--- src/rtl/ram_writer_if.sv ---
// ram_writer_if: byte-stream input and SB_RAM256x16-style write port of ram_writer.
//   in_data_i/in_valid_i/in_ready_o : valid/ready byte stream (master drives data/valid)
//   waddr_o/wdata_o/wmask_o/we_o    : registered RAM write port (slave drives)
//   wmask_o uses the iCE40 sense: 1 = bit is NOT written.
// Member names keep the block's _i/_o port names as seen from ram_writer.
interface ram_writer_if #(
    parameter int ADDR_WIDTH = 9,
    parameter int WORD_WIDTH = 16
);
    logic [7:0]            in_data_i;
    logic                  in_valid_i;
    logic                  in_ready_o;
    logic [ADDR_WIDTH-1:0] waddr_o;
    logic [WORD_WIDTH-1:0] wdata_o;
    logic [WORD_WIDTH-1:0] wmask_o;
    logic                  we_o;

    modport master (
        output in_data_i, in_valid_i,
        input  in_ready_o, waddr_o, wdata_o, wmask_o, we_o
    );

    modport slave (
        input  in_data_i, in_valid_i,
        output in_ready_o, waddr_o, wdata_o, wmask_o, we_o
    );
endinterface

--- src/rtl/ram_writer.sv ---
// ram_writer: packs a host byte stream little-endian into WORD_WIDTH (8 or 16)
// words and issues registered writes to an iCE40 block RAM.
//   clk_i, rstn_i : clock (rising edge), async active-low reset
//   start_i       : pulse, (re)starts a load at address 0
//   flush_i       : pulse, ends the load, committing a pending half word
//   bus (slave)   : byte stream in, RAM write port out (see ram_writer_if)
//   count_o       : words written in the current load (saturates at VECTOR_LENGTH)
//   done_o        : load ended by flush or by filling the memory
module ram_writer #(
    parameter int VECTOR_LENGTH = 512,
    parameter int WORD_WIDTH    = 16,
    parameter int ADDR_WIDTH    = $clog2(VECTOR_LENGTH)
) (
    input  logic                clk_i,
    input  logic                rstn_i,
    input  logic                start_i,
    input  logic                flush_i,
    ram_writer_if.slave         bus,
    output logic [ADDR_WIDTH:0] count_o,
    output logic                done_o
);

    typedef enum logic [1:0] {IDLE, FILL, DONE} state_t;

    localparam logic [ADDR_WIDTH-1:0] LAST_ADDR = ADDR_WIDTH'(VECTOR_LENGTH - 1);
    localparam logic [ADDR_WIDTH:0]   FULL_CNT  = (ADDR_WIDTH + 1)'(VECTOR_LENGTH);

    state_t                r_state, w_state;
    logic                  r_ready, w_ready;
    logic                  r_we, w_we;
    logic                  r_done, w_done;
    logic [ADDR_WIDTH-1:0] r_waddr, w_waddr;
    logic [WORD_WIDTH-1:0] r_wdata, w_wdata;
    logic [WORD_WIDTH-1:0] r_wmask, w_wmask;
    logic [ADDR_WIDTH:0]   r_count, w_count;
    logic [ADDR_WIDTH-1:0] r_addr, w_addr;     // next address to be written
    logic                  r_half, w_half;     // low byte of a 16-bit word is held
    logic [7:0]            r_lo, w_lo;

    logic                  w_acc;
    logic                  w_wr;
    logic [15:0]           w_word16;
    logic [15:0]           w_mask16;

    assign w_acc = bus.in_valid_i && r_ready;

    always_ff @(posedge clk_i or negedge rstn_i) begin
        if (!rstn_i) begin
            r_state <= IDLE;
            r_ready <= 1'b0;
            r_we    <= 1'b0;
            r_done  <= 1'b0;
            r_waddr <= '0;
            r_wdata <= '0;
            r_wmask <= '1;
            r_count <= '0;
            r_addr  <= '0;
            r_half  <= 1'b0;
            r_lo    <= '0;
        end else begin
            r_state <= w_state;
            r_ready <= w_ready;
            r_we    <= w_we;
            r_done  <= w_done;
            r_waddr <= w_waddr;
            r_wdata <= w_wdata;
            r_wmask <= w_wmask;
            r_count <= w_count;
            r_addr  <= w_addr;
            r_half  <= w_half;
            r_lo    <= w_lo;
        end
    end

    always_comb begin
        w_state  = r_state;
        w_ready  = r_ready;
        w_we     = 1'b0;
        w_done   = r_done;
        w_waddr  = r_waddr;
        w_wdata  = r_wdata;
        w_wmask  = r_wmask;
        w_count  = r_count;
        w_addr   = r_addr;
        w_half   = r_half;
        w_lo     = r_lo;
        w_wr     = 1'b0;
        w_word16 = '0;
        w_mask16 = '0;

        if (start_i) begin
            // Start wins over everything, including a byte or flush in the same cycle.
            w_state = FILL;
            w_ready = 1'b1;
            w_done  = 1'b0;
            w_count = '0;
            w_addr  = '0;
            w_half  = 1'b0;
        end else if (r_state == FILL) begin
            if (w_acc) begin
                if (WORD_WIDTH == 8) begin
                    w_wr     = 1'b1;
                    w_word16 = {8'h00, bus.in_data_i};
                end else if (r_half) begin
                    w_wr     = 1'b1;
                    w_word16 = {bus.in_data_i, r_lo};
                    w_half   = 1'b0;
                end else begin
                    w_half = 1'b1;
                    w_lo   = bus.in_data_i;
                end
            end

            // Flush sees the half flag after this cycle's byte, so a byte that
            // completes a word suppresses the partial write.
            if (flush_i) begin
                w_state = DONE;
                w_ready = 1'b0;
                w_done  = 1'b1;
                if (w_half) begin
                    w_wr     = 1'b1;
                    w_word16 = {8'h00, w_lo};
                    w_mask16 = 16'hFF00;
                    w_half   = 1'b0;
                end
            end

            if (w_wr) begin
                w_we    = 1'b1;
                w_waddr = r_addr;
                w_wdata = w_word16[WORD_WIDTH-1:0];
                w_wmask = w_mask16[WORD_WIDTH-1:0];
                if (r_count != FULL_CNT)
                    w_count = r_count + 1'b1;
                // Last word: stop in the same edge so no byte is taken beyond capacity.
                if (r_addr == LAST_ADDR) begin
                    w_state = DONE;
                    w_ready = 1'b0;
                    w_done  = 1'b1;
                end else begin
                    w_addr = r_addr + 1'b1;
                end
            end
        end else if (r_state != IDLE && r_state != DONE) begin
            w_state = IDLE;
            w_ready = 1'b0;
        end
    end

    assign bus.in_ready_o = r_ready;
    assign bus.waddr_o    = r_waddr;
    assign bus.wdata_o    = r_wdata;
    assign bus.wmask_o    = r_wmask;
    assign bus.we_o       = r_we;
    assign count_o        = r_count;
    assign done_o         = r_done;

endmodule

--- src/flat_wrapper.sv ---
// flat-port wrapper written by rule: the top's interface ports become plain ports
module ram_writer_flat 
#(
    parameter int VECTOR_LENGTH = 512,
    parameter int WORD_WIDTH    = 16,
    parameter int ADDR_WIDTH    = $clog2(VECTOR_LENGTH)
)
  (clk_i, rstn_i, start_i, flush_i, count_o, done_o, bus_in_data_i, bus_in_valid_i, bus_in_ready_o, bus_waddr_o, bus_wdata_o, bus_wmask_o, bus_we_o);
  ram_writer_if #(.ADDR_WIDTH(ADDR_WIDTH), .WORD_WIDTH(WORD_WIDTH)) bus_i ();
  input  logic clk_i;
  input  logic rstn_i;
  input  logic start_i;
  input  logic flush_i;
  output logic [ADDR_WIDTH:0] count_o;
  output logic done_o;
  input wire logic [$bits(bus_i.in_data_i)-1:0] bus_in_data_i;
  input wire logic [$bits(bus_i.in_valid_i)-1:0] bus_in_valid_i;
  output wire logic [$bits(bus_i.in_ready_o)-1:0] bus_in_ready_o;
  output wire logic [$bits(bus_i.waddr_o)-1:0] bus_waddr_o;
  output wire logic [$bits(bus_i.wdata_o)-1:0] bus_wdata_o;
  output wire logic [$bits(bus_i.wmask_o)-1:0] bus_wmask_o;
  output wire logic [$bits(bus_i.we_o)-1:0] bus_we_o;
  assign bus_i.in_data_i = bus_in_data_i;
  assign bus_i.in_valid_i = bus_in_valid_i;
  assign bus_in_ready_o = bus_i.in_ready_o;
  assign bus_waddr_o = bus_i.waddr_o;
  assign bus_wdata_o = bus_i.wdata_o;
  assign bus_wmask_o = bus_i.wmask_o;
  assign bus_we_o = bus_i.we_o;
  ram_writer #(.VECTOR_LENGTH(VECTOR_LENGTH), .WORD_WIDTH(WORD_WIDTH), .ADDR_WIDTH(ADDR_WIDTH)) u_core (.clk_i(clk_i), .rstn_i(rstn_i), .start_i(start_i), .flush_i(flush_i), .bus(bus_i), .count_o(count_o), .done_o(done_o));
endmodule
--- config.mk ---
export PLATFORM = ihp-sg13g2
export DESIGN_NAME = ram_writer_flat
export DESIGN_NICKNAME = d
export VERILOG_FILES = /design/src/rtl/ram_writer_if.sv /design/src/rtl/ram_writer.sv /design/src/flat_wrapper.sv
export SDC_FILE = /design/constraint.sdc
export NUM_CORES = 1
export LEC_CHECK = 0
export ABC_AREA = 1
export ABC_CLOCK_PERIOD_IN_PS = 900
export BUFFER_PORTS_ARGS = -buffer_cell sg13g2_buf_2
export CAP_MARGIN = 20
export CORE_ASPECT_RATIO = 0.75
export CORE_MARGIN = 25
export CORE_UTILIZATION = 49
export DETAILED_ROUTE_END_ITERATION = 8
export GPL_ROUTABILITY_DRIVEN = 0
export PLACE_DENSITY = 0.77
export SYNTH_ARGS = -nofsm -noshare
export SYNTH_HDL_FRONTEND = slang
export SYNTH_SLANG_ARGS = --single-unit
--- constraint.sdc ---
create_clock -name clk_i -period 0.9 [get_ports clk_i]
set_input_delay 0.045 -clock clk_i [delete_from_list [all_inputs] [get_ports clk_i]]
set_output_delay 0.045 -clock clk_i [all_outputs]
set_load 0.02 [all_outputs]
# After elaboration in Yosys (flattened, before gate mapping)
# Index checks and enable logic that the tools add are counted.
# totals
out_inout_bits	54
input_bits	13
elab_cells	79
register_bits	74
# op_classes
eq_ne	5
mux	49
bitwise_logic	1
reduce_logical	11
add_sub_neg	2
# ops
operator	count
16-bit 2-to-1 mux	6
10-bit 2-to-1 mux	4
9-bit 2-to-1 mux	4
1-bit 2-to-1 mux	27
8-bit 2-to-1 mux	2
2-bit 2-to-1 mux	6
10-bit by 1-bit adder with 10-bit output (second input constant)	1
10-bit inequality test (second input constant)	1
9-bit by 1-bit adder with 9-bit output (second input constant)	1
9-bit equality test (second input constant)	1
3-bit AND reduction	3
2-bit nonzero test	4
2-bit inequality test (second input constant)	2
3-bit nonzero test	1
2-bit by 1-bit equality test with 1-bit output (second input constant)	1
1-bit logical AND	2
2-bit AND reduction	1
1-bit inverter	1

# Logic depth before layout (Yosys ltp)
# Gate-level depths: netlist (run 1).
# depth
depth_word	11
ltp_mapped	10
depth_no_buf	10

# Worst setup path before layout (run 1)
# OpenSTA, ideal clock, no wires.
# synth_path
path_type	reg-to-reg
start	register u_core.r_ready, in the netlist u_core.bus.in_ready_o
end	register u_core.r_addr[7]
setup_slack_ps	-102
stages_incl_launch_ff	10
setup_ps	119
required_time_ps	781
synth_period_minus_slack_ps	1002
n_path_buf	1
t_arrival_ps	883
path_cell_list	dfrbpq_1 -> nand2_2 -> nand2_1 -> a21oi_2 -> inv_2 -> nand3_1 -> buf_4 -> nor2_1 -> nand2_1 -> nor2b_1
# synth_between
elab_chain_cells	10
elab_cells_between_ends	11
classes_between	mux (8); reduce/logical (3)
# synth_rtl
element	line_no	rtl
from (decl)	ram_writer.sv:29	logic r_ready, w_ready;
from (signal assigned)	ram_writer.sv:62	r_ready <= w_ready;
1-bit logical AND (*)	ram_writer.sv:45	assign w_acc = bus.in_valid_i && r_ready;
1-bit 2-to-1 mux	ram_writer.sv:100	if (w_acc) begin
1-bit 2-to-1 mux	ram_writer.sv:99	end else if (r_state == FILL) begin
1-bit 2-to-1 mux	ram_writer.sv:91	if (start_i) begin
1-bit 2-to-1 mux	ram_writer.sv:120	if (w_half) begin
1-bit 2-to-1 mux (*)	ram_writer.sv:116	if (flush_i) begin
1-bit 2-to-1 mux (*)	ram_writer.sv:99	
1-bit 2-to-1 mux (*)	ram_writer.sv:91	
2-bit nonzero test (no line) (*)	--	
3-bit AND reduction (no line) (*)	--	
to (signal assigned)	ram_writer.sv:69	r_addr <= w_addr;
to (decl)	ram_writer.sv:36	logic [ADDR_WIDTH-1:0] r_addr, w_addr;
# Mark *: on every way between the ends. The rest lies on a longest branch, timed or not. The select of a mux whose other input is x is not followed.
# A chain may end at the register's enable or synchronous reset.

# Worst setup path in the final report (run 1)
# layout_path
start	register u_core.r_ready, in the netlist u_core.bus.in_ready_o
end	register u_core.r_count[2], in the netlist u_core.count_o[2]
# layout_between
elab_chain_cells	10
elab_cells_between_ends	11
classes_between	mux (8); reduce/logical (3)
# layout_rtl
element	line_no	rtl
1-bit logical AND (*)	ram_writer.sv:45	
1-bit 2-to-1 mux	ram_writer.sv:100	
1-bit 2-to-1 mux	ram_writer.sv:99	
1-bit 2-to-1 mux	ram_writer.sv:91	
1-bit 2-to-1 mux	ram_writer.sv:120	
1-bit 2-to-1 mux (*)	ram_writer.sv:116	
1-bit 2-to-1 mux (*)	ram_writer.sv:99	
1-bit 2-to-1 mux (*)	ram_writer.sv:91	
2-bit nonzero test (no line) (*)	--	
3-bit AND reduction (no line) (*)	--	
to (signal assigned)	ram_writer.sv:68	r_count <= w_count;
to (decl)	ram_writer.sv:35	logic [ADDR_WIDTH:0] r_count, w_count;
# Marks and branches as above.

==> results of run 1 <==
==> Yosys cell counts <==
master	number	area (um2)
dfrbpq_1	60	2940
nand2_1	40	290
nor2_1	36	261
inv_1	33	180
o21ai_1	31	281
a21oi_1	25	227
buf_1	16	116
nand3_1	15	136
nor3_1	15	136
nor2b_1	10	90.7
a22oi_1	6	65.1
buf_2	6	54.4
inv_2	6	43.5
nor2_2	6	65.3
mux2_1	5	90.7
nand4_1	4	43.5
buf_4	3	43.5
nand2_2	3	32.7
nand2b_1	2	18.1
a21o_1	1	12.7
a21oi_2	1	14.5
dlygate4sd1_1	1	14.5
inv_4	1	10.9
==> final timing paths <==
path | endpoint | slack, ns
worst max register to register | u_core.count_o[2] | -0.20
worst max-delay path | u_core.count_o[2] | -0.20
min in group asynchronous | u_core.r_state[0] | 0.34
worst min register to register | u_core.bus.wdata_o[12] | 0.30
worst min-delay path | u_core.count_o[0] | 0.05
max in group asynchronous | u_core.count_o[2] | 0.22
==> registers in the layout (all words and copies together), names as in the netlist <==
signal and flops:
u_core.done_o 1, u_core.bus.wdata_o 16, u_core.bus.we_o 1, u_core.bus.in_ready_o 1
u_core.bus.waddr_o 9, u_core.r_lo 8, u_core.bus.wmask_o 2, u_core.count_o 10
u_core.r_state 2, u_core.r_addr 9, u_core.r_half 1
==> layer usage <==
metal,track usage,vias up
Metal2,0.195,1451
Metal5,0,-
Metal4,0.00267,5
Metal3,0.106,134
Metal1,-,1477
==> worst reg2reg max path: stages (launching register included) <==
cell      delay (ns)
dfrbpq_2        0.19
nand2_2         0.07
nor2_2          0.08
a21oi_2         0.06
inv_2           0.05
nand2_2         0.06
nor2_2          0.17
buf_1           0.13
a21oi_2         0.05
nor3_1          0.09
==> timing repair <==
item,4_1_cts,5_1_grt
setup buffers,19,11
hold buffers,10,0
resized for setup,55,36
setup endpoints to repair,50,69
pin swaps,26,30
hold endpoints to repair,17,0
==> power groups by stage <==
| stage | combinational, mW | sequential (mW) | clock (mW) |
|---|---|---|---|
| 6_report | 1.34 | 4.35 | 2.31 |
| 3_3_place_gp | 1.09 | 4.33 | 0 |
| 2_1_floorplan | 0.417 | 4.51 | 0 |
| 4_1_cts | 1.22 | 4.33 | 2.32 |
| 5_1_grt | 1.45 | 4.38 | 2.47 |
| 3_5_place_dp | 1.11 | 4.35 | 0 |
==> stage by stage <==
| step | utilization | hold slack, ns | worst slack [ns] | power (mW) | cells |
|---|---|---|---|---|---|
| after floorplan | - | 0.142 | -0.0407 | 4.92 | 326 |
| after global placement | 0.618 | 0.222 | -0.0687 | 5.42 | 455 |
| after detailed placement | 0.618 | 0.223 | -0.116 | 5.46 | 455 |
| after CTS | 0.721 | 0.0336 | -0.0856 | 7.87 | 513 |
| after global routing | 0.750 | 0.0327 | -0.273 | 8.30 | 520 |
| final | 0.750 | 0.0518 | -0.203 | 7.99 | 520 |
==> cell type report <==
type                            count  area, um2
Fill cell                         404       2570
Multi-Input combinational cell    200       2000
Clock buffer                       28        472
Inverter                           40        261
Clock inverter                      4       21.8
Timing Repair Buffer              188       1970
Sequential cell                    60       2970
==> cells by family after synthesis <==
| logic type | after synthesis |
|---|---|
| multiplexers | 5 |
| buffers and inverters | 66 |
| AND/OR/NAND/NOR | 131 |
| flip-flops | 60 |
| AO/OA/AOI/OAI | 64 |
==> flow_metrics.env, run 1 <==
export IMPL_slowest_delay_ns=0.19
export IMPL_critPathTopFamily="simple AND/OR/NAND/NOR gates"
export IMPL_num_nets_final=520
export IMPL_overflow=0
export IMPL_diodes=0
export IMPL_period_share=1.23
export IMPL_ant_nets=0
export IMPL_syn_area_per_cell_um2=15.9
export IMPL_cp_startpoint="u_core.bus.in_ready_o"
export IMPL_period_minus_slack_ns=1.10
export IMPL_holdPathStages=3
export IMPL_rsz0062_at_grt="yes"
export IMPL_reg2reg_from="u_core.bus.in_ready_o"
export IMPL_syn_nets=339
export IMPL_r2r_cells=9
export IMPL_placed_area_um2=6350
export IMPL_stdcell_area_um2=7700
export IMPL_clkTransAtPathRegs_ns=0.03
export IMPL_pin_count=67
export IMPL_ys_warn_count=1
export IMPL_drc_errors=0
export IMPL_cp_data_arrival_time_ns=1.30
export IMPL_muxShareOfSynthArea=0.0176
export IMPL_slowest_stage="dfrbpq_2"
export IMPL_metal4_length_um=782
export IMPL_status="complete, but fails checks"
export IMPL_hp_class="primary input to flop"
export IMPL_peakVddDrop_v=0.0144
export IMPL_drv_fanout=1
export IMPL_wirelength_mm=13.7
export IMPL_drive_gt1_frac=0.379
export IMPL_intPower_mw=6.23
export IMPL_core_area_um2=10300
export IMPL_grt_total_usage=0.0732
export IMPL_cp_max_fo=6
export IMPL_avgRoutedWirePerCell_um=26.3
export IMPL_crit_cells=9
export IMPL_worstSkewPairLatency_ns=0.34
export IMPL_synthToLayoutAreaGrowth_pct=48.9
export IMPL_synth_cell_types=23
export IMPL_clock_skew_ns=0.00434
export IMPL_grt_start_max_net_pins=17
export IMPL_dieWidth_um=169
export IMPL_crit_type="flop to flop"
export IMPL_dr_pass1_iters=4
export IMPL_cts_tree="built"
export IMPL_die_height_um=139
export IMPL_syn_inst=326
export IMPL_ys_seq_area_frac=0.569
export IMPL_dieArea_um2=23400
export IMPL_synth_compound_area_frac=0.116
export IMPL_cts_buffer_depth=2
export IMPL_ys_ff_latch=60
export IMPL_p_clk_frac=0.289
export IMPL_num_rows=23
export IMPL_netlist_area_um2=5170
export IMPL_taps=0
export IMPL_drv_cap=0
export IMPL_fmax_mhz=906
export IMPL_violations="max-fanout violations, negative setup slack"
export IMPL_wl_metal3_mm=5.27
export IMPL_postLayoutSetupSlackWorst_ns=-0.203
export IMPL_switching_share=0.221
export IMPL_crit_buf_inv=2
export IMPL_combPwrFrac=0.167
export IMPL_grt_pass1_vias=2851
export IMPL_synth_simple_gate_area_frac=0.208
export IMPL_cts_root_buf="buf_4"
export IMPL_cts_htree_levels=4
export IMPL_fin_tns_setup_ns=-6.56
export IMPL_cts_buffers=17
export IMPL_slew_violations=0
export IMPL_worst_pin_slew_ns=0.238
export IMPL_vias=3067
export IMPL_leakage_nw=235
export IMPL_synthXorXnorAreaFrac=0
export IMPL_start_util=0.503
export IMPL_layout_commonest_cell="buf_1"
export IMPL_cts_sinks=60
export IMPL_drt_iter0_markers=297
export IMPL_sequentialPowerShare=0.544
export IMPL_top_layer="Metal5"
export IMPL_viasPerCell=5.90
export IMPL_hold_viol=0
export IMPL_dp_hpwl_mm=8.49
export IMPL_synth_comb_area_leader="simple AND/OR/NAND/NOR gates"
export IMPL_numPortBuffers=66
export IMPL_powerDensity_nw_per_um2=1040
export IMPL_wl_metal2_mm=7.58
export IMPL_antenna_found_initial=0
export IMPL_cp_end_kind="flop"
export IMPL_p_sw_mw=1.77
export IMPL_grt_pass1_wl_mm=19.2
export IMPL_cp_start_kind="flop"
export IMPL_crit_chain="nand2_2, nor2_2, a21oi_2, inv_2, nand2_2, nor2_2, buf_1, a21oi_2, nor3_1"
export IMPL_finalSetupViolCount=57
export IMPL_required_ns=1.10
export IMPL_slew_headroom=0.905
export IMPL_layout_common_cells="94 x buf_1, 72 x buf_2, 45 x dfrbpq_1"
export IMPL_hp_start="start_i"
Note: power is estimated with default switching activity, not from simulation.
==> run 2, diff against run 1 <==
Settings changed: RECOVER_POWER set to 50.
==> run 2 against run 1 <==
Net effect: first-iteration DRC count fell by 0.67%; the run still ends with max-fanout violations, negative setup slack unresolved; die area did not move; sequential share of layout area about the same; critical path type unchanged; sequential power is essentially flat; maximum frequency increased by 1.6%; clock-buffer cell count unchanged; clock power about the same.
==> flow_metrics.env, run 2 (synthesis results as in run 1) <==
export IMPL_cp_end_kind="flop"
export IMPL_vias=3046
export IMPL_numPortBuffers=66
export IMPL_drv_fanout=1
export IMPL_powerDensity_nw_per_um2=1040
export IMPL_reg2reg_from="u_core.bus.in_ready_o"
export IMPL_stdcell_area_um2=7690
export IMPL_die_height_um=139
export IMPL_reg2reg_slack_ns=-0.19
export IMPL_clkTransAtPathRegs_ns=0.03
export IMPL_grt_pass1_wl_mm=19.2
export IMPL_required_ns=1.10
export IMPL_grt_start_max_net_pins=17
export IMPL_violations="max-fanout violations, negative setup slack"
export IMPL_num_rows=23
export IMPL_cp_data_arrival_time_ns=1.28
export IMPL_drive_gt1_frac=0.375
export IMPL_pre_cts_ws_ns=-0.116
export IMPL_placed_area_um2=6350
export IMPL_antenna_found_initial=0
export IMPL_cts_tree="built"
export IMPL_hp_class="primary input to flop"
export IMPL_cts_sinks=60
export IMPL_fillers=406
export IMPL_timing_rr_end="u_core.count_o[2]"
export IMPL_final_cell_count_no_fill=520
export IMPL_synthToLayoutAreaGrowth_pct=48.8
export IMPL_dr_pass1_iters=4
export IMPL_grt_pass1_vias=2851
export IMPL_largest_reg_flops=16
export IMPL_diodes=0
export IMPL_cts_buffer_depth=2
export IMPL_core_area_um2=10300
export IMPL_dieWidth_um=169
export IMPL_start_util=0.503
export IMPL_hp_start="start_i"
export IMPL_finalSetupViolCount=57
export IMPL_overflow=0
export IMPL_cp_start_kind="flop"
export IMPL_postLayoutSetupSlackWorst_ns=-0.185
export IMPL_layout_common_cells="96 x buf_1, 71 x buf_2, 45 x dfrbpq_1"
export IMPL_dp_hpwl_mm=8.49
export IMPL_worst_pin_slew_ns=0.238
export IMPL_r2r_cells=9
export IMPL_clock_skew_ns=0.00448
export IMPL_crit_type="flop to flop"
export IMPL_rsz0062_at_grt="yes"
export IMPL_layout_commonest_cell="buf_1"
export IMPL_grt_total_usage=0.0732
export IMPL_taps=0
export IMPL_period_minus_slack_ns=1.09
export IMPL_fin_tns_setup_ns=-6.24
export IMPL_slew_headroom=0.905
export IMPL_status="complete, but fails checks"
export IMPL_finalPower_mw=7.99
export IMPL_worstSkewPairLatency_ns=0.34
export IMPL_num_nets_final=520
export IMPL_post_place_cells=455
export IMPL_cts_root_buf="buf_4"
export IMPL_worstHoldEndpoint="u_core.count_o[0]"
export IMPL_ant_nets=0
export IMPL_drv_cap=0
export IMPL_holdPathStages=3
export IMPL_cts_buffers=17
export IMPL_peakVddDrop_v=0.0144
export IMPL_pin_count=67
export IMPL_leakage_nw=235
export IMPL_period_share=1.21
export IMPL_hold_viol=0
export IMPL_dieArea_um2=23400
export IMPL_drt_iter0_markers=295
export IMPL_fmax_mhz=921
export IMPL_drc_errors=0
export IMPL_slew_violations=0
export IMPL_avgRoutedWirePerCell_um=26.2
export IMPL_cp_max_fo=6
export IMPL_cts_htree_levels=4
export IMPL_viasPerCell=5.86
export IMPL_wirelength_mm=13.6
## run 2: cell count changes in the layout (fill, tap and decap cells not counted)
| cell | before | now |
|---|---|---|
| buf_1 | 94 | 96 |
| buf_4 | 7 | 6 |
| buf_2 | 72 | 71 |
## run 2: repair_timing
| item | in CTS | in global routing |
|---|---|---|
| cloned | 0 | 0 |
| pin swaps | 26 | 30 |
| hold buffers | 10 | 0 |
| endpoints found under the setup margin | 50 | 69 |
| resized for setup | 55 | 36 |
| hold endpoints to repair | 17 | 0 |
| setup buffers | 19 | 11 |
## run 2: area by class of cell
cell class                      count  area [um2]  share of cell area
Sequential cell                    60        2970               0.386
Clock inverter                      4        21.8             0.00283
Multi-Input combinational cell    200        2000               0.261
Clock buffer                       28         472              0.0614
Inverter                           40         261              0.0340
Timing Repair Buffer              188        1960               0.255
## run 2: per-layer routing
layer | global-route usage | vias to the layer above | wire length (um)
Metal1 | - | 1478 | -
Metal2 | 0.195 | 1428 | 7590
Metal3 | 0.106 | 136 | 5220
Metal4 | 0.00267 | 4 | 776
Metal5 | 0 | - | 47
## run 2: worst max-delay path by stage
stage,start,to,slack [ns],cells past startpoint
after detailed placement,u_core.r_addr[3],u_core.bus.in_ready_o,-0.12,8
after floorplan,u_core.count_o[8],u_core.count_o[5],-0.04,9
final,u_core.bus.in_ready_o,u_core.count_o[2],-0.19,9
after global routing,u_core.r_addr[0],u_core.r_addr[5],-0.27,7
after CTS,u_core.count_o[1],u_core.count_o[8],-0.09,7
after global placement,u_core.bus.in_ready_o,u_core.count_o[3],-0.07,9
## run 2: stage by stage
| step | utilization | hold WS [ns] |
|---|---|---|
| 2_1_floorplan | - | 0.142 |
| 3_3_place_gp | 0.618 | 0.222 |
| 3_5_place_dp | 0.618 | 0.223 |
| 4_1_cts | 0.721 | 0.0336 |
| 5_1_grt | 0.749 | 0.0327 |
| 6_report | 0.749 | 0.0511 |
## run 2: critical path, stage by stage, from the launching register on
cell	delay, ns
dfrbpq_2	0.19
nand2_2	0.07
nor2_2	0.08
a21oi_2	0.06
inv_2	0.05
nand2_2	0.06
nor2_2	0.16
buf_1	0.13
a21oi_2	0.05
nor3_1	0.09
## run 2: where the power goes
group	internal [mW]	switching (mW)	total [mW]
Combinational	0.565	0.764	1.33
Sequential	4.17	0.181	4.35
Clock	1.49	0.818	2.31
Total	6.22	1.76	7.99
==> run 3, diff against run 2 <==
Settings changed: CORE_UTILIZATION 49 to 36, PLACE_DENSITY 0.77 to 0.59, RECOVER_POWER 50 to 100.
==> run 3 against run 2 <==
Net effect: the flow still finishes with violations (max-fanout violations, negative setup slack); sequential power about the same; utilization decreased by 20 points; sequential share of layout area decreased by 0.25 points; first-iteration DRC count fell by 57%; non-clock buffer count grew 4; critical path type unchanged; power is 1.7% lower; via count is 11% lower; wire length is 16% lower; combinational power down 8%; clock power barely moved; clock skew fell by 0.0020 ns; critical endpoint is now u_core.r_addr[7]; die area is 24% higher.
==> flow_metrics.env, run 3 (synthesis results as in run 1) <==
export IMPL_status="complete, but fails checks"
export IMPL_violations="max-fanout violations, negative setup slack"
export IMPL_numPortBuffers=66
export IMPL_metal4_length_um=97
export IMPL_reg2reg_slack_ns=-0.11
export IMPL_antenna_found_initial=0
export IMPL_vias=2714
export IMPL_die_height_um=154
export IMPL_crit_end="u_core.r_addr[7]"
export IMPL_fillers=825
export IMPL_cts_sinks=60
export IMPL_pin_count=67
export IMPL_wl_metal2_mm=6.31
export IMPL_wirelength_mm=11.5
export IMPL_reg2reg_from="u_core.bus.in_ready_o"
export IMPL_postLayoutSetupSlackWorst_ns=-0.110
export IMPL_dieArea_um2=29000
export IMPL_clock_skew_ns=0.00250
export IMPL_final_cell_count_no_fill=524
export IMPL_drv_fanout=1
export IMPL_hold_viol=0
export IMPL_largest_reg_flops=16
export IMPL_grt_pass1_vias=2882
export IMPL_top_layer="Metal4"
export IMPL_slew_headroom=0.909
export IMPL_diodes=0
export IMPL_wl_metal3_mm=5.11
export IMPL_drt_iter0_markers=128
export IMPL_avgRoutedWirePerCell_um=22.0
export IMPL_grt_pass1_wl_mm=17.9
export IMPL_fin_util=0.550
export IMPL_dr_pass1_iters=4
export IMPL_cts_buffers=17
export IMPL_cts_htree_levels=4
export IMPL_period_share=1.12
export IMPL_powerDensity_nw_per_um2=1020
export IMPL_clkTransAtPathRegs_ns=0.03
export IMPL_drv_cap=0
export IMPL_fmax_mhz=990
export IMPL_overflow=0
export IMPL_core_area_um2=14100
export IMPL_worst_pin_slew_ns=0.229
export IMPL_synthToLayoutAreaGrowth_pct=49.5
export IMPL_fin_hold_ws_ns=0.0276
export IMPL_worstSkewPairLatency_ns=0.33
export IMPL_cts_tree="built"
export IMPL_period_minus_slack_ns=1.01
export IMPL_grt_total_usage=0.0533
export IMPL_cts_buffer_depth=2
export IMPL_required_ns=1.11
export IMPL_start_util=0.368
export IMPL_pre_cts_ws_ns=-0.111
export IMPL_drive_gt1_frac=0.355
export IMPL_grt_start_max_net_pins=17
export IMPL_stdcell_area_um2=7730
export IMPL_cp_start_kind="flop"
export IMPL_hp_class="primary input to flop"
export IMPL_leakage_nw=446
export IMPL_cts_root_buf="buf_4"
export IMPL_drc_errors=0
export IMPL_placed_area_um2=6360
export IMPL_num_nets_final=524
export IMPL_peakVddDrop_v=0.0181
export IMPL_timing_rr_end="u_core.r_addr[7]"
export IMPL_r2r_cells=9
export IMPL_finalSetupViolCount=55
export IMPL_cp_data_arrival_time_ns=1.22
export IMPL_cp_end_kind="flop"
export IMPL_layout_common_cells="118 x buf_1, 54 x buf_2, 47 x dfrbpq_1"
export IMPL_taps=0
export IMPL_slew_violations=0
export IMPL_rsz0062_at_grt="yes"
export IMPL_cp_max_fo=7
export IMPL_num_rows=27
export IMPL_layout_commonest_cell="buf_1"
export IMPL_dp_hpwl_mm=8.44
export IMPL_post_place_cells=460
export IMPL_dieWidth_um=188
export IMPL_cp_startpoint="u_core.bus.in_ready_o"
export IMPL_crit_type="flop to flop"
export IMPL_ant_nets=0
export IMPL_viasPerCell=5.18
run 3: cell count changes in the layout (fill, tap and decap cells not counted), moves of 4 or more:
cell / change
nor2b_1: -4
nor2b_2: +4
nand2_1: -9
a21oi_2: +5
buf_1: +22
nand2_2: +9
buf_2: -17
a21oi_1: -5
run 3: how the worst min path moves through the flow:
stage | depth (start not counted) | start | end | slack, ns
floorplan | 0 | rstn_i | u_core.bus.waddr_o[0] | 0.14
global placement | 3 | bus_in_data_i[6] | u_core.bus.wdata_o[14] | 0.22
detailed placement | 3 | bus_in_data_i[2] | u_core.bus.wdata_o[10] | 0.22
CTS | 3 | start_i | u_core.r_half | 0.01
global route | 3 | start_i | u_core.r_half | 0.03
finish | 3 | start_i | u_core.r_half | 0.03
run 3: layout make-up:
type / instances / area (um2) / share of cell area
clock buffer: 28 / 472 / 0.0610
clock inverter: 4 / 21.8 / 0.00282
inverter: 40 / 249 / 0.0322
multi-input combinational: 200 / 2060 / 0.266
sequential: 60 / 2960 / 0.383
timing repair buffer: 192 / 1960 / 0.254
run 3: layer usage:
| metal | global-route usage | up-vias |
|---|---|---|
| Metal4 | 0 | 0 |
| Metal1 | - | 1480 |
| Metal5 | 0 | - |
| Metal3 | 0.0873 | 24 |
| Metal2 | 0.131 | 1210 |
run 3: through the flow:
stage | power [mW] | setup TNS (ns)
floorplan | 4.92 | -0.277
global placement | 5.43 | -2.07
detailed placement | 5.45 | -2.76
CTS | 7.86 | -2.45
global route | 8.20 | -7.27
finish | 7.85 | -3.28
run 3: power breakdown:
group          internal (mW)  switching (mW)
sequential              4.17           0.160
clock                   1.49           0.809
combinational          0.516           0.709
run 3: critical path, cell delays in order, from the launching register on:
cell,delay (ns)
dfrbpq_2,0.19
nand2_2,0.06
nor2_2,0.08
a21oi_2,0.05
inv_2,0.04
nand3_1,0.12
buf_8,0.12
nor2_2,0.08
nand2_2,0.07
nor2b_1,0.08
run 3: what timing repair did:
item,4_1_cts,5_1_grt
pin swaps,20,28
hold endpoints to repair,22,0
setup endpoints to repair,56,70
setup buffers,13,16
hold buffers,10,0
resized for setup,49,70
